**src/rtl/demux1x4_16_buf.sv**
```systemverilog
// demux1x4_16_buf: steers each 16-bit input word to one of four independent
// 2-deep FIFOs chosen by s. Each FIFO drains through its own valid/ready port.
// cnt counts accepted words modulo 256.
module demux1x4_16_buf (
   input  logic        clk,
   input  logic        rstn,
   input  logic [15:0] i,
   input  logic [1:0]  s,
   input  logic        iv,
   output logic        ir,
   output logic [15:0] o0,
   output logic [15:0] o1,
   output logic [15:0] o2,
   output logic [15:0] o3,
   output logic        v0,
   output logic        v1,
   output logic        v2,
   output logic        v3,
   input  logic        r0,
   input  logic        r1,
   input  logic        r2,
   input  logic        r3,
   output logic [7:0]  cnt
);

   // Per-channel occupancy (0..2), head entry and tail entry.
   logic [1:0]  count_q [4];
   logic [1:0]  count_d [4];
   logic [15:0] head_q  [4];
   logic [15:0] head_d  [4];
   logic [15:0] tail_q  [4];
   logic [15:0] tail_d  [4];
   logic [7:0]  cnt_q;
   logic [7:0]  cnt_d;

   logic       accept;
   logic [3:0] push;
   logic [3:0] pop;
   logic [3:0] rdy;

   assign rdy = {r3, r2, r1, r0};

   // Ready depends only on the selected channel's registered occupancy, so a
   // consumer's ready never combinationally reaches the input side.
   assign ir     = (count_q[s] != 2'd2);
   assign accept = iv && ir;
   assign push   = accept ? (4'b0001 << s) : 4'b0000;

   // A pop needs a resident head and the consumer's ready.
   always_comb begin
      for (int k = 0; k < 4; k++) begin
         pop[k] = (count_q[k] != 2'd0) && rdy[k];
      end
   end

   // Next-state for every queue plus the accept counter.
   always_comb begin
      // NOTE: every variable gets a default before any conditional update, so
      // no path leaves a value unassigned and no latch is inferred.
      cnt_d = accept ? cnt_q + 8'd1 : cnt_q;
      for (int k = 0; k < 4; k++) begin
         count_d[k] = count_q[k];
         head_d[k]  = head_q[k];
         tail_d[k]  = tail_q[k];
         case (count_q[k])
            2'd0: begin
               if (push[k]) begin
                  head_d[k]  = i;
                  count_d[k] = 2'd1;
               end
            end
            2'd1: begin
               if (push[k] && pop[k]) begin
                  // Old head leaves, new word takes its place.
                  head_d[k] = i;
               end else if (push[k]) begin
                  tail_d[k]  = i;
                  count_d[k] = 2'd2;
               end else if (pop[k]) begin
                  count_d[k] = 2'd0;
               end
            end
            default: begin
               // Full: no push can reach this queue, only a pop.
               if (pop[k]) begin
                  head_d[k]  = tail_d[k];
                  count_d[k] = 2'd1;
               end
            end
         endcase
      end
   end

   // State register with synchronous active-low reset.
   always_ff @(posedge clk) begin
      if (!rstn) begin
         cnt_q <= 8'd0;
         // NOTE: the data registers are cleared too, because the heads are
         // directly visible on o0..o3 and must read zero after reset.
         for (int k = 0; k < 4; k++) begin
            count_q[k] <= 2'd0;
            head_q[k]  <= 16'h0000;
            tail_q[k]  <= 16'h0000;
         end
      end else begin
         // NOTE: non-blocking assignments so every register samples the
         // pre-edge values regardless of statement order.
         cnt_q <= cnt_d;
         for (int k = 0; k < 4; k++) begin
            count_q[k] <= count_d[k];
            head_q[k]  <= head_d[k];
            tail_q[k]  <= tail_d[k];
         end
      end
   end

   assign o0  = head_q[0];
   assign o1  = head_q[1];
   assign o2  = head_q[2];
   assign o3  = head_q[3];
   assign v0  = (count_q[0] != 2'd0);
   assign v1  = (count_q[1] != 2'd0);
   assign v2  = (count_q[2] != 2'd0);
   assign v3  = (count_q[3] != 2'd0);
   assign cnt = cnt_q;

endmodule

```
**config.mk**
```make
export PLATFORM = asap7
export DESIGN_NAME = demux1x4_16_buf
export DESIGN_NICKNAME = d
export VERILOG_FILES = /design/src/rtl/demux1x4_16_buf.sv
export SDC_FILE = /design/constraint.sdc
export NUM_CORES = 1
export LEC_CHECK = 0
export ABC_AREA = 1
export BUFFER_PORTS_ARGS = -buffer_cell BUFx2_ASAP7_75t_R
export CORE_MARGIN = 2
export CORE_UTILIZATION = 40
export CORNER = TC
export CTS_CLUSTER_SIZE = 30
export DETAILED_ROUTE_END_ITERATION = 10
export GPL_ROUTABILITY_DRIVEN = 0
export PLACE_DENSITY = 0.67
export SLEW_MARGIN = 25
export SYNTH_ARGS = -nofsm -noshare
export SYNTH_HDL_FRONTEND = slang
export SYNTH_SLANG_ARGS = --single-unit
```
**constraint.sdc**
```tcl
# times in ps, capacitances in fF
create_clock -name clk -period 660 [get_ports clk]
set_input_delay 33 -clock clk [delete_from_list [all_inputs] [get_ports clk]]
set_output_delay 33 -clock clk [all_outputs]
set_load 3 [all_outputs]
```
==> results of run 1 <==
==> critical path, cell delays in order, from the launching register on <==
cell and delay [ps]:
DFFHQNx1_ASAP7_75t_R 97, NOR2x1_ASAP7_75t_R 36, OAI21x1_ASAP7_75t_R 27, NAND2x2_ASAP7_75t_R 14, AOI21x1_ASAP7_75t_R 61, AO21x1_ASAP7_75t_R 31
BUFx3_ASAP7_75t_R 40, NAND2x1_ASAP7_75t_R 79, AND2x2_ASAP7_75t_R 50, NOR2x1_ASAP7_75t_R 11
==> flip-flops by register name (all words and copies together) (netlist names) <==
register and flops:
head_q 64, count_q 8, cnt 8, tail_q 64
==> report_power, final <==
group	switching [mW]	internal, mW	total (mW)	leakage, nW
clock	0.104	0.159	0.263	7.94
combinational	0.0525	0.0322	0.0847	71.2
sequential	0.00380	0.270	0.274	31.8
total	0.160	0.461	0.622	111
==> worst max-delay path by stage <==
stage	start	endpoint	cells past startpoint	slack (ps)
2_1_floorplan	count_q[3][1]$_SDFFE_PN0P_	tail_q[1][11]$_SDFFE_PN0P_	10	355
3_3_place_gp	count_q[2][1]$_SDFFE_PN0P_	head_q[2][13]$_SDFFE_PN0P_	9	193
3_5_place_dp	s[0]	head_q[2][2]$_SDFFE_PN0P_	11	187
4_1_cts	count_q[2][1]$_SDFFE_PN0P_	head_q[2][6]$_SDFFE_PN0P_	9	190
5_1_grt	count_q[2][1]$_SDFFE_PN0P_	head_q[2][13]$_SDFFE_PN0P_	9	167
6_report	count_q[2][1]$_SDFFE_PN0P_	head_q[2][6]$_SDFFE_PN0P_	9	189
==> stage by stage <==
stage               hold slack (ps)  utilization [%]  worst slack [ps]  power [mW]
detailed placement            53.34            42.84             187.3      0.3652
finish                        4.914            45.45             189.5      0.6217
global placement              53.02            42.56             193.0      0.3634
global route                  1.766            45.45             167.4      0.6368
floorplan                     48.92                -             355.4      0.3513
CTS                          0.8281            45.45             190.0      0.6262
==> timing repair <==
action                                 CTS  global route
endpoints found under the hold margin   72             0
setup buffers                            0             0
resized for setup                        0             0
hold buffers                            23             0
==> kinds of logic after synthesis <==
family / share of synthesized area, %
DFF: 37.46
buffers and inverters: 10.12
xor gates and xnor gates: 0.2861
and+or+nand+nor: 23.36
AOI/OAI and AO/OA: 28.78
==> cells in the final DEF, fill, tap and decap left out, types with 31 or more instances in the layout <==
cell                  instances
AND2x2_ASAP7_75t_R           39
AO21x1_ASAP7_75t_R           83
AOI21x1_ASAP7_75t_R         108
BUFx2_ASAP7_75t_R           126
DFFHQNx1_ASAP7_75t_R        144
INVx1_ASAP7_75t_R            95
NAND2x1_ASAP7_75t_R          38
NAND3x1_ASAP7_75t_R          31
NOR2x1_ASAP7_75t_R           97
OA21x2_ASAP7_75t_R           51
OAI21x1_ASAP7_75t_R          59
==> metal layers <==
layer	up-vias	track usage (%)	part of all wire, %
M1	2963	-	-
M2	3965	15.26	43
M3	313	11.41	44
M4	69	2.522	10
M5	0	1.537	2.4
M6	0	0	0
M7	-	0	0
==> final cells by class <==
cell class              count  share of cell area, %
clock buffers              27                  4.063
clock inverters             5                 0.3385
inverters                  97                  3.444
multi-input cells         556                  47.06
flip-flops and latches    144                  33.62
well taps                 122                  2.848
repair buffers            137                  8.627
==> impl_summary.md, run 1 <==
Timing
The post-route fraction of the period consumed by the critical path is 71.29%. The achievable clock frequency is 2.125 GHz. The clock skew after layout is 4.965 ps.

The remaining max-slew budget at the tightest pin is 37.12%. The number of pins exceeding their max-slew limit in the final report is 0. Adding up every negative setup slack in the final design gives 0 ps. The smallest clock period supported by the final layout is computed as 470.5 ps.

For the pin with the worst max-slew slack, the measured transition is 201.2 ps. Setup repair after global routing left no endpoint under its margin. The count of endpoints failing hold in the final timing report is 0. Setup violations remaining at the end of the flow were counted as 0.

Synthesis
The number of unique standard cell types used by synthesis is 26. After synthesis, the mean cell area works out to 0.1278 sq um. The synthesis warning total is 1.

The most used flip-flop cell after synthesis is DFFHQNx1_ASAP7_75t_R. The synthesized netlist net count is 902. The most area-hungry cell type in the Yosys netlist is DFFHQNx1_ASAP7_75t_R. The part of the Yosys area used for sequential elements is 37.46%. By area the synthesized netlist is led by DFFHQNx1_ASAP7_75t_R, AOI21x1_ASAP7_75t_R, NOR2x1_ASAP7_75t_R. The synthesized design devotes to its leading area cell type 37.46% of total area. By instance count, the leading cell after synthesis is DFFHQNx1_ASAP7_75t_R. Of all flip-flops after synthesis, the portion carrying an async set or reset was 0%. Synthesis produced a netlist whose cell count is 877.

The cell area after technology mapping is 112.1 sq um. In the synthesized netlist, the cells that appear most often are DFFHQNx1_ASAP7_75t_R, AOI21x1_ASAP7_75t_R, NOR2x1_ASAP7_75t_R. The post-synthesis sequential element count is 144.

Routing
In this run the remaining antenna-violating nets after routing total 0. The total routed wire length on the M2 layer is 949 microns. In the routed design, unresolved DRC markers number 0.

The post-detailed-route via-to-cell ratio is 6.719. For this block, the initial DRC count from the detailed router was 159. Detailed routing placed a total of 982 microns of wire on M3. The first detailed-routing pass took 5 iterations. The per-cell routed wire length is 2.033 microns.

The routed design has 2.212 mm of wire. Summed over all nets, wire length on M4 after detailed routing comes to 227 microns. The overall via count from detail_route is 7310.

Worst hold path
The type of the tightest min-delay check is input port to register. Counting instances, the worst hold path has a depth of 5. The end point of the most critical hold path is count_q[2][1]$_SDFFE_PN0P_. The worst hold path begins at r2.

Clock network
Clock tree synthesis inserted a total of 17 buffers. At the later pin of the worst-skew pair, clock insertion delay measures 84 ps. The root buffer cell is BUFx4_ASAP7_75t_R.

After clock tree synthesis, the clock-pin slew on the worst setup and hold paths is 15 ps. The CTS tree is done. Counting every sink on the clock net gives 144. The total number of H-tree levels is 4.

The longest clock path from root to sink contains 2 buffers.

Global route
The number of global-route vias before repair was 6661. The global-route wire length before repair is 3.433 mm. The largest net degree at the start of global routing is 39. The total grt overflow is 0. The global-route usage over all layers is 6.268%.

Place
The number of placed instances, taps included, is 1033. The post-detailed-placement cell area is 117.7 sq um. Summed over all nets, the half-perimeter wirelength after detailed placement is 1.551 mm. During placement, the flow inserted port buffers numbering 101.

Floorplanning
Once the floorplan was initialized, standard cells occupied 40.79% of the core. The count of boundary I/O pins is 102. From left edge to right edge, the die measures 20.74 microns.

The number of core rows is 61. The die is 20.74 microns tall. The total area inside the core boundary comes to 274.8 sq um. The die area is 430.2 sq um.

Power and ir drop
The maximum vdd drop is 2140 uV. The analysis attributes to cell leakage a power of 111.0 nW. The power density relative to cell area is 4978 mW/mm^2.

Critical path
Along the worst path, the maximum fanout reaches 20. The required time reported for the critical path endpoint is 729 ps. For flop-to-flop paths, the worst setup slack is 189 ps. In this run the critical register-to-register path is launched from count_q[2][1]$_SDFFE_PN0P_. The kind of start point of the critical path is a register.

The worst setup path category is register to register. Counting cells, the worst reg-to-reg path comes to 9. The data arrival time at the worst-slack endpoint is 539 ps. The critical register-to-register path endpoint is head_q[2][6]$_SDFFE_PN0P_. The nature of the critical path endpoint is a register.

Outcome
The run finished with clean final reports.

Flow run
The number of violations of the max-capacitance limit is 0.

Cells and area
The fraction of layout instances using a drive strength above 1 is 31.26%. The net count reported at finish is 978. The synthesis-to-finish area growth is 11.41%. The number of antenna cells inserted is 0. Summing all non-filler instances in the final layout gives an area of 124.9 sq um.

The count of cells in the finished layout, fillers not included, comes to 1088. The total area of sequential cells is 41.99 sq um. In the final layout, the multi-input gates occupy 58.77 sq um. After filler insertion, the fill cell instance count of the layout stands at 1379.
Note: power is estimated with default switching activity, not from simulation.
==> inputs of run 2 (changes only) <==
--- a/config.mk
+++ b/config.mk
@@ -13,7 +13,7 @@
 export CTS_CLUSTER_SIZE = 30
 export DETAILED_ROUTE_END_ITERATION = 10
 export GPL_ROUTABILITY_DRIVEN = 0
-export PLACE_DENSITY = 0.67
+export PLACE_DENSITY = 0.69
 export SLEW_MARGIN = 25
 export SYNTH_ARGS = -nofsm -noshare
 export SYNTH_HDL_FRONTEND = slang
==> constraint.sdc (replaced) <==
# times in ps, capacitances in fF
create_clock -name clk -period 420 [get_ports clk]
set_input_delay 21 -clock clk [delete_from_list [all_inputs] [get_ports clk]]
set_output_delay 21 -clock clk [all_outputs]
set_load 3 [all_outputs]
==> run 2 against run 1 <==
Net effect:
- clock skew down 0.067 ps
- wire length grew 10%
- non-clock buffer count up 37
- sequential power rose by 57%
- combinational power is 65% higher
- hold slack lost 1.4 ps
- setup slack got worse by 140 ps
- flip-flop and latch count unchanged
- die area is the same
- critical path depth is the same
- maximum frequency is 27% higher
- highest routed layer unchanged
==> impl_summary.md, run 2 (synthesis gave the netlist of run 1 again) <==
Outcome
Run status: complete, no violations (unchanged).

Routing
The first-pass detailed-route iteration total was 3 (was 5). The overall routed net length was 2.435 mm (was 2.212 mm). The per-cell routed wire length is 2.168 microns (was 2.033 microns). The detailed-route DRC error count is 0 (unchanged).

The post-detailed-route via-to-cell ratio came to 6.833 (was 6.719). The overall via count from detail_route is 7673 (was 7310). The initial DRC count came to 188 (was 159).

The number of antenna-violating nets in the routed design came to 0 (unchanged).

Clock network
The number of buffers added by the clock tree synthesis step is 17 (unchanged). The number of buffers on the longest clock path is 2 (unchanged). The clock-pin slew on the worst setup and hold paths was 15 ps (about the same). The root buffer cell is BUFx4_ASAP7_75t_R (unchanged). The CTS tree is done (unchanged). The total number of H-tree levels is 4 (unchanged).

The clock sink total is 144 (unchanged). The source-to-sink clock delay at the later pin of the worst-skew pair is 84 ps (about the same). The number of buffers added for setup after CTS is 0 (unchanged).

Floorplanning
The number of core rows is 61 (unchanged). The count of boundary I/O pins came to 102 (unchanged). The die area is 430.2 sq um (unchanged). The total core area is 274.8 sq um (unchanged). The effective utilization at floorplan is 40.79% (unchanged). The overall die width came to 20.74 microns (unchanged). The vertical extent of the die is 20.74 microns (unchanged).

Cells and area
The cell area after layout came to 128.0 sq um (was 124.9 sq um). The synthesis-to-finish area growth is 14.14% (was 11.41%). The number of antenna cells inserted came to 0 (unchanged). The number of inserted filler cells in the final layout is 1396 (was 1379). Commonest non-fill, non-tap cells in the layout: BUFx2_ASAP7_75t_R, DFFHQNx1_ASAP7_75t_R, AOI21x1_ASAP7_75t_R, NOR2x1_ASAP7_75t_R, INVx1_ASAP7_75t_R (was DFFHQNx1_ASAP7_75t_R, BUFx2_ASAP7_75t_R, AOI21x1_ASAP7_75t_R, NOR2x1_ASAP7_75t_R, INVx1_ASAP7_75t_R). The leading cell type in the layout, fill and taps excluded is BUFx2_ASAP7_75t_R (was DFFHQNx1_ASAP7_75t_R). Registers with the most flip-flops: head_q: 64 flops, tail_q: 64 flops (unchanged). The fraction of layout instances using a drive strength above 1 is 33.67% (was 31.26%). The post-layout instance count excluding filler cells is 1123 (was 1088). The net count reported at finish is 1015 (was 978).

Timing
The worst-margin pin slew is 194.8 ps (was 201.2 ps). The total negative slack for setup checks was 0 ps (unchanged). The clock skew after layout is 4.898 ps (was 4.965 ps). The post-route fraction of the period consumed by the critical path is 88.18% (was 71.29%).

The final critical path time including I/O delays and setup came to 370.3 ps (was 470.5 ps). The number of pins exceeding their max-slew limit in the final report came to 0 (unchanged). The total setup violations reported at the end of the flow is 0 (unchanged).

Unrepaired setup endpoints after global routing: false (unchanged). The count of endpoints failing hold in the final timing report is 0 (unchanged). The achievable clock frequency was 2.700 GHz (was 2.125 GHz).

The remaining max-slew budget at the tightest pin is 39.12% (was 37.12%). The post-route worst setup slack is 49.66 ps (was 189.5 ps).

Power and ir drop
The maximum vdd drop is 3839 uV (was 2140 uV). The total power after layout is 1.025 mW (was 0.6217 mW). The relative contribution of combinational cells to total power is 13.6% (about the same).

The clock network fraction of design power was 44.4% (was 42.4%). The share of power burned in registers is 41.9% (was 44.0%). The leakage power is 114.9 nW (was 111.0 nW).

The switching power of the nets is 0.2559 mW (was 0.1603 mW). The proportion of total power due to net switching was 24.97% (was 25.78%). The power density relative to cell area came to 8012 mW/mm^2 (was 4978 mW/mm^2). The internal power is 0.7691 mW (was 0.4613 mW).

Flow run
The number of violations of the max-capacitance limit is 0 (unchanged).

Worst hold path
The type of the tightest min-delay check is input port to register (unchanged). The startpoint of the lowest-slack hold path is r3 (was r2).

Global route
The largest net degree at the start of global routing was 62 (was 39). The global-route wire length before repair is 3.694 mm (was 3.433 mm). The global-route usage over all layers is 6.852% (was 6.268%). The total grt overflow was 0 (unchanged). The number of global-route vias before repair is 6794 (was 6661).

Critical path
The reg-to-reg critical path startpoint is count_q[1][1]$_SDFFE_PN0P_ (was count_q[2][1]$_SDFFE_PN0P_). The nature of the critical path endpoint is a register (unchanged). The most repeated library cell on the critical path is NOR2x1_ASAP7_75t_R (unchanged). Cell-by-cell trace of the critical path: BUFx6f -> INVx1 -> NAND2x1 -> AOI21x1 -> NOR2x1 -> OAI21x1 -> NOR2x1 -> NAND2x2 -> OA21x2 (was NOR2x1 -> OAI21x1 -> NAND2x2 -> AOI21x1 -> AO21x1 -> BUFx3 -> NAND2x1 -> AND2x2 -> NOR2x1).

The data arrival time at the worst-slack endpoint is 439 ps (was 539 ps). The kind of start point of the critical path is a register (unchanged). The cell with the largest stage delay on the worst path is NAND2x2_ASAP7_75t_R (was DFFHQNx1_ASAP7_75t_R). The largest incremental delay on the critical path is 72 ps (was 97 ps). The worst setup path category is register to register (unchanged).

The origin of the worst setup path is count_q[1][1]$_SDFFE_PN0P_ (was count_q[2][1]$_SDFFE_PN0P_). The largest fanout on the critical path is 32 (was 20). The required time reported for the critical path endpoint is 489 ps (was 729 ps).

Place
The number of buffer cells added on primary ports is 101 (unchanged). The detailed placement HPWL was 1.545 mm (was 1.551 mm). The worst slack after detailed placement came to 43.29 ps (was 187.3 ps). The post-detailed-placement cell area is 117.9 sq um (was 117.7 sq um).

The count of placed standard cells including taps is 1038 (was 1033).
## run 2: cell count changes in the layout (fill, tap and decap cells not counted), sizes merged
cell / previous run / this run
INV: 102 / 100
BUF: 164 / 201
## run 2: worst max-delay path, delay by kind of cell (launching register included)
kind,cells,cell delay [ps]
AOI/OAI and AO/OA,3,86
buffers and inverters,2,61
DFF,1,65
and+or+nand+nor,4,135
## run 2: per-layer routing
layer  GRT usage [%]  vias up  wire length (microns)
M4             2.755       62                    291
M1                 -     3035                      -
M5             1.435        0                     51
M2             16.61     4165                    981
M6                 0        0                      0
M7                 0        -                      0
M3             12.73      411                   1110
## run 2: timing repair
action	CTS	global route
hold endpoints to repair	92	1
hold buffers	54	1
setup endpoints to repair	0	0
resized for setup	0	0
## run 2: stage by stage
| stage | hold slack [ps] | util (%) |
|---|---|---|
| after floorplan | 36.92 | - |
| after global placement | 52.81 | 42.89 |
| after detailed placement | 53.56 | 42.89 |
| after CTS | 0.006897 | 46.53 |
| after global routing | 1.607 | 46.56 |
| final | 3.490 | 46.56 |
## run 2: worst paths after layout
kind / end / slack [ps] / depth (start not counted)
worst max-delay path: tail_q[1][11]$_SDFFE_PN0P_ / 50 / 9
worst min-delay path: count_q[3][1]$_SDFFE_PN0P_ / 3 / 6
worst max register to register: tail_q[1][11]$_SDFFE_PN0P_ / 50 / 9
worst min register to register: cnt[3]$_SDFFE_PN0P_ / 53 / 1
## run 2: power by group through the flow
stage	logic, mW	registers, mW	clock network, mW
2_1_floorplan	0.110	0.442	0
3_3_place_gp	0.130	0.443	0
3_5_place_dp	0.130	0.443	0
4_1_cts	0.141	0.430	0.459
5_1_grt	0.147	0.430	0.472
6_report	0.140	0.430	0.455
## run 2: layout make-up
class                   instances  area, sq um  share of cell area (%)
multi-input cells             556        58.77                   45.93
flip-flops and latches        144        41.99                   32.82
repair buffers                174        13.25                   10.36
inverters                      97        4.301                   3.361
clock buffers                  27        5.803                   4.535
clock inverters                 3       0.2770                  0.2165
well taps                     122        3.558                   2.780
==> inputs of run 3 (changes only) <==
--- a/config.mk
+++ b/config.mk
@@ -13,6 +13,8 @@
 export CTS_CLUSTER_SIZE = 30
 export DETAILED_ROUTE_END_ITERATION = 10
 export GPL_ROUTABILITY_DRIVEN = 0
+export GPL_TIMING_DRIVEN = 0
+export HOLD_SLACK_MARGIN = 5.0
 export PLACE_DENSITY = 0.69
 export SLEW_MARGIN = 25
 export SYNTH_ARGS = -nofsm -noshare
==> run 3 against run 2 <==
Net effect:
- power grew 2.4%
- sequential share of layout area is 1.2 points lower
- flip-flop and latch count unchanged
- largest cell class unchanged
==> impl_summary.md, run 3 (synthesis gave the netlist of run 1 again) <==
Clock network
The root buffer cell is BUFx4_ASAP7_75t_R (unchanged). The total number of H-tree levels was 4 (unchanged). The post-cts repair resize count was 0 (unchanged). The number of buffers added for setup after CTS is 0 (unchanged).

The clock-pin slew on the worst setup and hold paths is 16 ps (was 15 ps). The number of buffers added by the clock tree synthesis step came to 17 (unchanged). The number of buffers on the longest clock path is 2 (unchanged).

The CTS tree is done (unchanged). The source-to-sink clock delay at the later pin of the worst-skew pair is 88 ps (was 84 ps). The clock sink total is 144 (unchanged).

The hold buffer count at CTS is 62 (was 54).

Critical path
The nature of the critical path endpoint was a register (unchanged). The largest fanout on the critical path is 10 (was 32). The data arrival time at the worst-slack endpoint was 420 ps (was 439 ps).

The kind of start point of the critical path is a register (unchanged). The required time reported for the critical path endpoint was 491 ps (was 489 ps). The worst setup path category was register to register (unchanged). The reg-to-reg critical path startpoint is count_q[3][1]$_SDFFE_PN0P_ (was count_q[1][1]$_SDFFE_PN0P_). The origin of the worst setup path is count_q[3][1]$_SDFFE_PN0P_ (was count_q[1][1]$_SDFFE_PN0P_).

Power and ir drop
The switching power of the nets is 0.2699 mW (was 0.2559 mW). The maximum vdd drop is 3892 uV (was 3839 uV). The share of power burned in registers is 40.9% (was 41.9%). The leakage power came to 122.2 nW (was 114.9 nW). The power density relative to cell area is 7895 mW/mm^2 (was 8012 mW/mm^2). The relative contribution of combinational cells to total power is 14.2% (was 13.6%). The internal power was 0.7796 mW (was 0.7691 mW). The clock network fraction of design power is 44.9% (was 44.4%). The proportion of total power due to net switching is 25.71% (was 24.97%).

Timing
The clock skew after layout is 8.544 ps (was 4.898 ps). Unrepaired setup endpoints after global routing: false (unchanged). The worst-margin pin slew was 75.19 ps (was 194.8 ps). The final critical path time including I/O delays and setup was 349.4 ps (was 370.3 ps).

The total setup violations reported at the end of the flow is 0 (unchanged). The post-route fraction of the period consumed by the critical path is 83.19% (was 88.18%). The count of endpoints failing hold in the final timing report is 0 (unchanged). The number of pins exceeding their max-slew limit in the final report came to 0 (unchanged). The achievable clock frequency is 2.862 GHz (was 2.700 GHz).

The total negative slack for setup checks is 0 ps (unchanged). The remaining max-slew budget at the tightest pin was 76.50% (was 39.12%).

Global route
The most heavily used metal layer in global routing is M2 (unchanged). The M3 demand-to-capacity share in global routing is 14.32% (was 12.73%). The global-route usage over all layers is 7.739% (was 6.852%). The number of global-route vias before repair was 7180 (was 6794). The largest net degree at the start of global routing is 17 (was 62). The M4 usage in global routing is 3.195% (was 2.755%). The global routing M2 resource utilization is 18.68% (was 16.61%). The global-route wire length before repair is 4.105 mm (was 3.694 mm). The total grt overflow is 0 (unchanged).

Floorplanning
The count of boundary I/O pins is 102 (unchanged). The number of core rows is 61 (unchanged). The die area is 430.2 sq um (unchanged).

The total core area was 274.8 sq um (unchanged). The vertical extent of the die is 20.74 microns (unchanged). The effective utilization at floorplan was 40.79% (unchanged). The overall die width is 20.74 microns (unchanged).

Routing
The overall routed net length is 2.785 mm (was 2.435 mm). The overall via count from detail_route is 7973 (was 7673). The initial DRC count came to 147 (was 188). The detailed-route DRC error count was 0 (unchanged). The post-detailed-route via-to-cell ratio is 6.768 (was 6.833). The first-pass detailed-route iteration total is 7 (was 3). The number of antenna-violating nets in the routed design was 0 (unchanged).

The per-cell routed wire length is 2.364 microns (was 2.168 microns).

Flow run
The number of violations of the max-capacitance limit came to 0 (unchanged).

Cells and area
Commonest non-fill, non-tap cells in the layout: BUFx2_ASAP7_75t_R, DFFHQNx1_ASAP7_75t_R, AOI21x1_ASAP7_75t_R, NOR2x1_ASAP7_75t_R, INVx1_ASAP7_75t_R (unchanged). The number of inserted filler cells in the final layout is 1367 (was 1396). The post-layout instance count excluding filler cells is 1178 (was 1123). The synthesis-to-finish area growth was 18.58% (was 14.14%). The leading cell type in the layout, fill and taps excluded is BUFx2_ASAP7_75t_R (unchanged). The number of antenna cells inserted came to 0 (unchanged). Registers with the most flip-flops: head_q: 64 flops, tail_q: 64 flops (unchanged).

The fraction of layout instances using a drive strength above 1 is 37.03% (was 33.67%). The net count reported at finish is 1068 (was 1015).

Outcome
Run status: complete, no violations (unchanged).

Worst hold path
The startpoint of the lowest-slack hold path is r3 (unchanged). The type of the tightest min-delay check is input port to register (unchanged).

Place
The number of buffer cells added on primary ports is 83 (was 101). The count of placed standard cells including taps is 1082 (was 1038). The detailed placement HPWL is 1.831 mm (was 1.545 mm).
-- run 3: cell types whose count changed in the layout (fill, tap and decap cells not counted) --
cell,delta
BUFx2_ASAP7_75t_R,+40
BUFx5_ASAP7_75t_R,+4
BUFx6f_ASAP7_75t_R,+4
BUFx4_ASAP7_75t_R,+3
BUFx10_ASAP7_75t_R,-2
BUFx4f_ASAP7_75t_R,+2
BUFx24_ASAP7_75t_R,+1
CKINVDCx5p33_ASAP7_75t_R,+1
INVx1_ASAP7_75t_R,+1
INVx3_ASAP7_75t_R,+1
INVx4_ASAP7_75t_R,-1
INVx5_ASAP7_75t_R,+1
-- run 3: area by class of cell --
class	instances	area [sq um]	area share, %
Clock inverter	6	0.7727	0.5813
Multi-Input combinational cell	556	58.77	44.21
Clock buffer	26	5.788	4.354
Sequential cell	144	41.99	31.59
Timing Repair Buffer	147	10.72	8.061
Tap cell	122	3.558	2.676
Inverter	97	4.257	3.202
Buffer	80	7.086	5.330
-- run 3: routing by layer --
layer / routed length, microns / part of all wire [%] / vias to the layer above
M1: - / - / 3143
M2: 1128 / 41 / 4258
M3: 1249 / 45 / 493
M4: 339 / 12 / 77
M5: 67 / 2.4 / 2
M6: 0 / 0 / 0
M7: 0 / 0 / -
-- run 3: worst paths after layout --
| check | endpoint | slack [ps] | cells after the start |
|---|---|---|---|
| worst max-delay path | tail_q[1][8]$_SDFFE_PN0P_ | 71 | 9 |
| worst min register to register | cnt[3]$_SDFFE_PN0P_ | 54 | 1 |
| worst min-delay path | count_q[3][0]$_SDFFE_PN0P_ | 6 | 4 |
| worst max register to register | tail_q[1][8]$_SDFFE_PN0P_ | 71 | 9 |
-- run 3: critical path: stages, from the launching register on --
cell                  delay, ps
DFFHQNx1_ASAP7_75t_R         70
INVx1_ASAP7_75t_R            49
NAND2x1_ASAP7_75t_R          19
AOI21x1_ASAP7_75t_R          16
NOR2x1_ASAP7_75t_R           14
OAI21x1_ASAP7_75t_R          32
NOR2x1_ASAP7_75t_R           36
NAND2x2_ASAP7_75t_R          27
BUFx2_ASAP7_75t_R            38
OA21x2_ASAP7_75t_R           29
-- run 3: power groups by stage --
stage               Sequential [mW]  Clock (mW)  Combinational, mW
global placement              0.443           0              0.136
finish                        0.429       0.471              0.149
CTS                           0.430       0.473              0.149
floorplan                     0.442           0              0.110
global route                  0.429       0.485              0.156
detailed placement            0.443           0              0.137
-- run 3: through the flow --
| step | total power, mW | cell area (sq um) | hold slack (ps) | setup slack (ps) | util, % |
|---|---|---|---|---|---|
| after floorplan | 0.5519 | 112.1 | 36.92 | 115.4 | - |
| after global placement | 0.5790 | 121.7 | 53.88 | 78.06 | 44.29 |
| after detailed placement | 0.5797 | 121.7 | 53.71 | 76.67 | 44.29 |
| after CTS | 1.052 | 132.8 | 5.634 | 76.86 | 48.32 |
| after global routing | 1.070 | 132.9 | 5.221 | 61.49 | 48.37 |
| final | 1.050 | 132.9 | 6.008 | 70.59 | 48.37 |
